[src/rtl/parity_arb_pkg.sv]
// Shared types and constants for the parity check arbiter.
package parity_arb_pkg;

  typedef enum logic [1:0] {
    IDLE  = 2'd0,
    CHECK = 2'd1,
    RESP  = 2'd2
  } state_t;

  localparam int unsigned NREQ_DEF = 4;
  localparam int unsigned DW_DEF   = 4;

  // Width of a requester index; never below one bit.
  function automatic int unsigned id_width(input int unsigned n);
    return (n > 1) ? $clog2(n) : 1;
  endfunction

  localparam int unsigned IDW_DEF = id_width(NREQ_DEF);

endpackage

[src/rtl/rr_grant_select.sv]
// Combinational round-robin grant: first valid requester at or after ptr, wrapping modulo N.
module rr_grant_select
  import parity_arb_pkg::*;
#(
  parameter  int unsigned N  = NREQ_DEF,
  localparam int unsigned IW = id_width(N)
) (
  input  logic [N-1:0]  req_valid,
  input  logic [IW-1:0] ptr,
  output logic [N-1:0]  gnt,
  output logic [IW-1:0] gnt_idx,
  output logic          gnt_any
);

  logic [IW-1:0] pos;

  // Walk the requesters starting at ptr and keep the first valid one.
  always_comb begin
    gnt     = '0;
    gnt_idx = '0;
    gnt_any = 1'b0;
    pos     = '0;
    for (int unsigned k = 0; k < N; k++) begin
      pos = IW'((32'(ptr) + k) % N);
      if (!gnt_any && req_valid[pos]) begin
        gnt[pos] = 1'b1;
        gnt_idx  = pos;
        gnt_any  = 1'b1;
      end
    end
  end

endmodule

[src/rtl/parity_check_arbiter.sv]
// Round-robin sharing of one parity checker between NREQ requesters.
// Optional saturating error counter enabled by PARITY_ARB_ERR_COUNT_EN.
module parity_check_arbiter
  import parity_arb_pkg::*;
#(
  parameter  int unsigned NREQ = NREQ_DEF,
  parameter  int unsigned DW   = DW_DEF,
  parameter  int unsigned ECW  = 8,
  localparam int unsigned IDW  = id_width(NREQ)
) (
  input  logic               clk,
  input  logic               rst,
  input  logic [NREQ-1:0]    req_valid,
  input  logic [NREQ*DW-1:0] req_data,
  output logic [NREQ-1:0]    req_ready,
  output logic               rsp_valid,
  input  logic               rsp_ready,
  output logic [IDW-1:0]     rsp_id,
  output logic [DW-1:0]      rsp_data,
  output logic               rsp_check,
  output logic               busy,
  output logic [ECW-1:0]     err_count
);

  state_t          state_q, state_d;
  logic            accept_c, rsp_hs_c;
  logic [NREQ-1:0] gnt;
  logic [IDW-1:0]  gnt_idx, ptr_q;
  logic            gnt_any;
  logic [DW-1:0]   sel_data;

  rr_grant_select #(.N(NREQ)) u_sel (
    .req_valid (req_valid),
    .ptr       (ptr_q),
    .gnt       (gnt),
    .gnt_idx   (gnt_idx),
    .gnt_any   (gnt_any)
  );

  // Ready goes only to the winner while idle, and never during reset.
  assign req_ready = (state_q == IDLE && !rst) ? gnt : '0;

  // Pick the granted requester's word.
  always_comb begin
    sel_data = '0;
    for (int unsigned i = 0; i < NREQ; i++) begin
      if (gnt[i]) sel_data = req_data[i*DW +: DW];
    end
  end

  // Next-state and handshake decode.
  always_comb begin
    state_d  = state_q;
    accept_c = 1'b0;
    rsp_hs_c = 1'b0;
    case (state_q)
      IDLE: begin
        if (gnt_any) begin
          accept_c = 1'b1;
          state_d  = CHECK;
        end
      end
      CHECK: state_d = RESP;
      RESP: begin
        if (rsp_ready) begin
          rsp_hs_c = 1'b1;
          state_d  = IDLE;
        end
      end
      default: state_d = IDLE;
    endcase
  end

  // State register.
  always_ff @(posedge clk or posedge rst) begin
    if (rst) state_q <= IDLE;
    else     state_q <= state_d;
  end

  // Capture the accepted word, advance the pointer and register response outputs.
  always_ff @(posedge clk or posedge rst) begin
    if (rst) begin
      ptr_q     <= '0;
      rsp_id    <= '0;
      rsp_data  <= '0;
      rsp_check <= 1'b0;
      rsp_valid <= 1'b0;
      busy      <= 1'b0;
    end else begin
      rsp_valid <= (state_d == RESP);
      busy      <= (state_d != IDLE);
      if (accept_c) begin
        rsp_id   <= gnt_idx;
        rsp_data <= sel_data;
        ptr_q    <= (gnt_idx == IDW'(NREQ - 1)) ? '0 : gnt_idx + IDW'(1);
      end
      if (state_q == CHECK) rsp_check <= ^rsp_data;
    end
  end

`ifdef PARITY_ARB_ERR_COUNT_EN
  logic [ECW-1:0] err_q;

  // Count odd-parity responses at handshake, saturating at all-ones.
  always_ff @(posedge clk or posedge rst) begin
    if (rst)                                                    err_q <= '0;
    else if (rsp_hs_c && rsp_check && err_q != {ECW{1'b1}})     err_q <= err_q + ECW'(1);
  end

  assign err_count = err_q;
`else
  assign err_count = '0;
`endif

endmodule

[config.mk]
export PLATFORM = asap7
export DESIGN_NAME = parity_check_arbiter
export DESIGN_NICKNAME = d
export VERILOG_FILES = /design/src/rtl/parity_arb_pkg.sv /design/src/rtl/rr_grant_select.sv /design/src/rtl/parity_check_arbiter.sv
export SDC_FILE = /design/constraint.sdc
export NUM_CORES = 1
export LEC_CHECK = 0
export CAP_MARGIN = 40
export CORE_MARGIN = 2
export CORE_UTILIZATION = 35
export CORNER = TC
export CTS_CLUSTER_DIAMETER = 8
export DETAILED_ROUTE_END_ITERATION = 7
export DONT_BUFFER_PORTS = 1
export PLACE_DENSITY_LB_ADDON = 0.25
export SYNTH_ARGS = -nofsm -noshare
export SYNTH_HDL_FRONTEND = slang
export SYNTH_HIERARCHICAL = 1
export SYNTH_MINIMUM_KEEP_SIZE = 0
export SYNTH_SLANG_ARGS = --single-unit
[constraint.sdc]
# times in ps, capacitances in fF
create_clock -name clk -period 440 [get_ports clk]
set_clock_uncertainty 5 [all_clocks]
set_input_delay 44 -clock clk [delete_from_list [all_inputs] [get_ports clk]]
set_output_delay 44 -clock clk [all_outputs]
set_load 10 [all_outputs]
==> results of run 1 <==
==> synthesized netlist by cell type, drive strengths merged <==
cell       number
AND2            6
AND3            1
AO21            8
AO22            1
AO221           4
AOI21           9
AOI22           5
BUF            15
DFFASRHQN      12
INV            27
NAND2           5
NAND3           1
NOR2            3
OA21            7
OA211           3
OA22            1
OAI21           1
OAI22           1
OR2             3
OR3             5
OR4             1
TIEHI           1
TIELO           1
XNOR2           4
==> cells by family (layout without fill, tap and decap cells) <==
kind of cell | Yosys count | in the layout | synth area share
compound gates | 40 | 40 | 0.3014
buf+inv | 42 | 30 | 0.1953
other cells | 2 | 20 | 0.005634
flops | 12 | 12 | 0.2930
xor+xnor | 4 | 4 | 0.04225
simple gates | 25 | 25 | 0.1624
==> how the worst max path moves through the flow <==
stage / slack, ps / endpoint / from
finish: 87 / req_ready[3] / ptr_q[1]$_DFFE_PP0P_
global route: 76 / req_ready[3] / ptr_q[1]$_DFFE_PP0P_
CTS: 87 / req_ready[3] / ptr_q[1]$_DFFE_PP0P_
detailed placement: 132 / rsp_data[2]$_DFFE_PP0P_ / ptr_q[1]$_DFFE_PP0P_
global placement: 132 / rsp_data[2]$_DFFE_PP0P_ / ptr_q[1]$_DFFE_PP0P_
floorplan: 156 / req_ready[2] / ptr_q[0]$_DFFE_PP0P_
==> sequential cells by signal, indices dropped and copies added (netlist names) <==
signal and cells:
busy 1, ptr_q 2, rsp_check 1, rsp_data 4
rsp_id 2, state_q 2
==> final cells by class <==
| cell class | instances | area, sq um |
|---|---|---|
| tie | 20 | 0.8748 |
| inverter | 27 | 1.341 |
| fill | 235 | 26.45 |
| clock buffer | 3 | 0.2187 |
| multi-input combinational | 69 | 7.859 |
| tap | 48 | 1.400 |
| sequential | 12 | 4.549 |
==> per-layer routing <==
layer  GRT usage  wire (microns)  vias to the layer above
M1             -               -                      389
M2       0.06561             102                      511
M3       0.06223             138                       66
M4       0.01862              38                       31
M5       0.02064              33                        0
M6             0               0                        0
M7             0               0                        -
==> critical path, stage by stage (launching register included) <==
cell and delay (ps):
DFFASRHQNx1 59, INVx1 57, INVx8 18, NAND2x2 16
AO21x1 19, OA211x2 43, AND2x2 46
==> per-stage QoR <==
step,hold slack [ps],cells
after floorplan,43.95,143
after global placement,50.14,176
after detailed placement,50.07,176
after CTS,3.383,179
after global routing,3.159,179
final,2.752,179
==> power breakdown <==
part           internal, mW  total [mW]  switching (mW)
Clock               0.00704      0.0165         0.00944
Sequential           0.0588      0.0739          0.0151
Combinational        0.0677       0.196           0.129
==> run metrics, run 1 <==
outcome=completed; Post-CTS Resized=0; area of placed instances=16.02 sq um; Worst-Skew Late Latency=39 ps; Final Hold Viols=0; die area=113.6 sq um; I/O pin count=44; CP Launch Type=register; Yosys reg bits=12; Hold WC Path Type=in2async; DRT antenna net count=0; Fin Setup TNS=0 ps; Mapped Cells=125; cells on worst reg2reg path=8; routability congestion estimate=0.5015; TritonCTS clock tree=built; H-tree depth=1; IO buf count=0; global-route wire length before repair=490 microns; PD cells=17660 nW/um^2; Final Util=0.3805; final setup violation count=0; DIE WIDTH=10.66 microns; root buf cell=BUFx2; antenna cell count=0; Slew Viols, Final=0; worst vdd rail ir drop=2209 uV; crit end category=output port; DR DRC count=0; synth warn=33; initial core utilization=0.3637; Core ar.=42.69 sq um; drt first pass iters=3; Period minus WS final=352.8 ps; clk slew on worst S/H paths=20 ps; most common cell after layout, fill and taps aside=INVx1; CP Max Fanout=10; Synth area leaders=DFFASRHQNx1 29%, AOI21x1 6.8%, INVx1 6.8%, AOI22x1 4.7%, BUFx2 4.7%; unrepaired setup endpoints after global routing=no; Setup CP Type=reg2out; Longest Clk Path Bufs=2; Finished Cell Area=16.24 sq um; drt wl/cell=1.743 microns; max capacitance violation total=0; vias per cell=5.570; clk sinks=12; post-place setup slack=131.6 ps; largest net degree at the start of global routing=14; Max-slew headroom=0.6439; cts bufs inserted=3; height of the die=10.66 microns; most frequent cells in the layout=24 x INVx1, 12 x DFFASRHQNx1, 12 x TIEHIx1; GRT Total Usage=0.03384; synthesized cell area=15.53 sq um; synth unique cells=33; row cnt=24; dpl hpwl=270.1 microns; final worst path period share=0.8017; R2R setup slack=130 ps; DR vias=997; critical path data arrival time=304 ps; CTS Hold Buffers Added=0; number of global-route vias before repair=947; Final Net Count=156; Post-CTS Setup Bufs=0; Critical Path RT=391 ps; worst setup margin=87.25 ps; fmax=2835 MHz; area leader, netlist=DFFASRHQNx1; DRT Wirelength=312 microns; Seq/Total Area, Yosys=0.2930; global route total overflow=0; layout cell share with drive strength beyond 1=0.2443; reg2reg end=rsp_data[2]$_DFFE_PP0P_; post-synth top area share=0.2930; Worst Tran Pin Value=114.0 ps; Reg-to-Reg Start=ptr_q[1]$_DFFE_PP0P_; average size of a mapped cell=0.1242 sq um; area grow syn2layout=4.599%; initial drt markers=37; Final Power=286.8 uW; Pleak=9.424 nW
(Power assumes the default switching activity.)
==> inputs of run 2 (changes only) <==
==> constraint.sdc (replaced) <==
# times in ps, capacitances in fF
create_clock -name clk -period 290 [get_ports clk]
set_clock_uncertainty 5 [all_clocks]
set_input_delay 29 -clock clk [delete_from_list [all_inputs] [get_ports clk]]
set_output_delay 29 -clock clk [all_outputs]
set_load 10 [all_outputs]
==> run metrics, run 2 (synthesis results as in run 1) <==
vias per cell=5.749; switching pwr=242.8 uW; crit end category=output port; Slew Viols, Final=0; height of the die=10.66 microns; Setup CP Type=reg2out; clk slew on worst S/H paths=21 ps; initial core utilization=0.3637; initial drt markers=50; critical path data arrival time=249 ps; fmax=3536 MHz; Final Hold Viols=0; PD cells=26240 nW/um^2; CP top delay family=flip-flops; post-place setup slack=2.621 ps; Most Used Layer, Global Route=M3; number of global-route vias before repair=1012; unrepaired setup endpoints after global routing=no; final setup violation count=0; dpl hpwl=283.8 microns; antenna cell count=0; Max-slew headroom=0.6673; Final Net Count=172; WL M2=113 microns; IO buf count=0; max FFs per register=4; DRT Wirelength=340 microns; I/O pin count=44; worst setup margin=7.226 ps; drt wl/cell=1.744 microns; DIE WIDTH=10.66 microns; Critical Path RT=256 ps; Worst Tran Pin Value=106.5 ps; Worst-Skew Late Latency=40 ps; final worst path period share=0.9751; routing usage on M4=0.01827; internal power=226.6 uW; largest register by flop count=rsp_data; most common cell after layout, fill and taps aside=INVx1; largest net degree at the start of global routing=13; area grow syn2layout=15.21%; slowest cell on the critical path=DFFASRHQNx1; global route total overflow=0; max capacitance violation total=0; routability congestion estimate=0.5076; Longest Clk Path Bufs=2; outcome=completed; global-route wire length before repair=520 microns; DR DRC count=0; critical path cell sequence=INVx2 -> BUFx6f -> INVx8 -> AO21x1 -> AO22x2 -> AND2x4 -> AND2x4; clock group share of total power=0.055; CP peak stage delay=62 ps; GR Layer Usage M3=0.06743; R2R setup slack=10 ps; Fin Setup TNS=0 ps; CP bufs+invs=3; worst vdd rail ir drop=3313 uV; most frequent cells in the layout=22 x INVx1, 12 x DFFASRHQNx1, 12 x TIEHIx1; CP Max Fanout=7; Gate power share=0.706; Sw Share=0.5173; M2 usage=0.06603; die area=113.6 sq um; Core ar.=42.69 sq um; DR vias=1121; clk sinks=12; Hold WC Path Type=in2async; M3 Wirelength=152 microns; DR WL M4=35 microns; layout cell share with drive strength beyond 1=0.3469; cts bufs inserted=3; TritonCTS clock tree=built; DRT antenna net count=0; H-tree depth=1; Reg power frac=0.240; CP Launch Type=register; GRT Total Usage=0.03581; Period minus WS final=282.8 ps; Pleak=11.67 nW; drt first pass iters=3; row cnt=24; root buf cell=BUFx2; CP dominant cell by count=AND2x4
[run 2: cell types whose count changed in the layout (fill, tap and decap cells not counted)]
cell    previous run  this run
AND2x2             5         1
AO22x2             0         1
AND2x4             1         5
BUFx6f             0         1
BUFx3              0         9
AO22x1             1         0
INVx2              1         3
INVx1             24        22
BUFx2              3         9
[run 2: repair_timing]
item | CTS | global route
endpoints found under the setup margin | 3 | 7
resized for setup | 4 | 3
pin swaps | 2 | 1
cloned | 0 | 0
setup buffers | 1 | 4
endpoints found under the hold margin | 17 | 0
hold buffers | 6 | 0
[run 2: power groups by stage]
stage	Sequential, mW	Combinational [mW]	Clock (mW)
floorplan	0.111	0.309	0
global placement	0.114	0.312	0
detailed placement	0.113	0.314	0
CTS	0.112	0.322	0.0260
global route	0.114	0.346	0.0273
finish	0.113	0.331	0.0256
[run 2: worst register-to-register path: stages, from the launching register on]
cell and delay, ps:
DFFASRHQNx1 61, INVx2 13, BUFx6f 24, INVx8 11, AO21x1 16, AO22x2 22
AND2x4 19, INVx1 14, OR3x1 31, AO221x1 31, AOI22x1 15
[run 2: worst paths after layout]
| path | start | endpoint | cells past startpoint |
|---|---|---|---|
| max in group asynchronous | rst | rsp_data[2]$_DFFE_PP0P_ | 3 |
| worst max register to register | ptr_q[1]$_DFFE_PP0P_ | rsp_data[2]$_DFFE_PP0P_ | 10 |
| worst min-delay path | rst | ptr_q[0]$_DFFE_PP0P_ | 3 |
| min in group clk | req_data[13] | rsp_data[1]$_DFFE_PP0P_ | 3 |
| worst min register to register | rsp_data[2]$_DFFE_PP0P_ | rsp_data[2]$_DFFE_PP0P_ | 1 |
| worst max-delay path | ptr_q[1]$_DFFE_PP0P_ | req_ready[0] | 7 |
[run 2: final cells by class]
type	count	area [sq um]
repair buffers	16	1.371
fillers	255	24.80
multi-input cells	69	8.106
clock buffers	3	0.2187
well taps	48	1.400
inverters	27	1.371
tie cells	20	0.8748
flip-flops and latches	12	4.549
[run 2: metal layers]
layer	vias to the layer above	share of wire
M6	0	0
M2	599	0.33
M1	421	-
M7	-	0
M5	0	0.11
M4	30	0.10
M3	71	0.45
[run 2: stage by stage]
step	cell area (sq um)	cells	power, mW	hold WS, ps	utilization
detailed placement	16.52	181	0.4275	35.48	0.3870
floorplan	16.32	143	0.4201	28.95	-
finish	17.89	195	0.4694	5.152	0.4191
global route	17.89	195	0.4879	6.052	0.4191
CTS	17.50	191	0.4601	5.884	0.4098
global placement	16.52	181	0.4259	35.07	0.3870
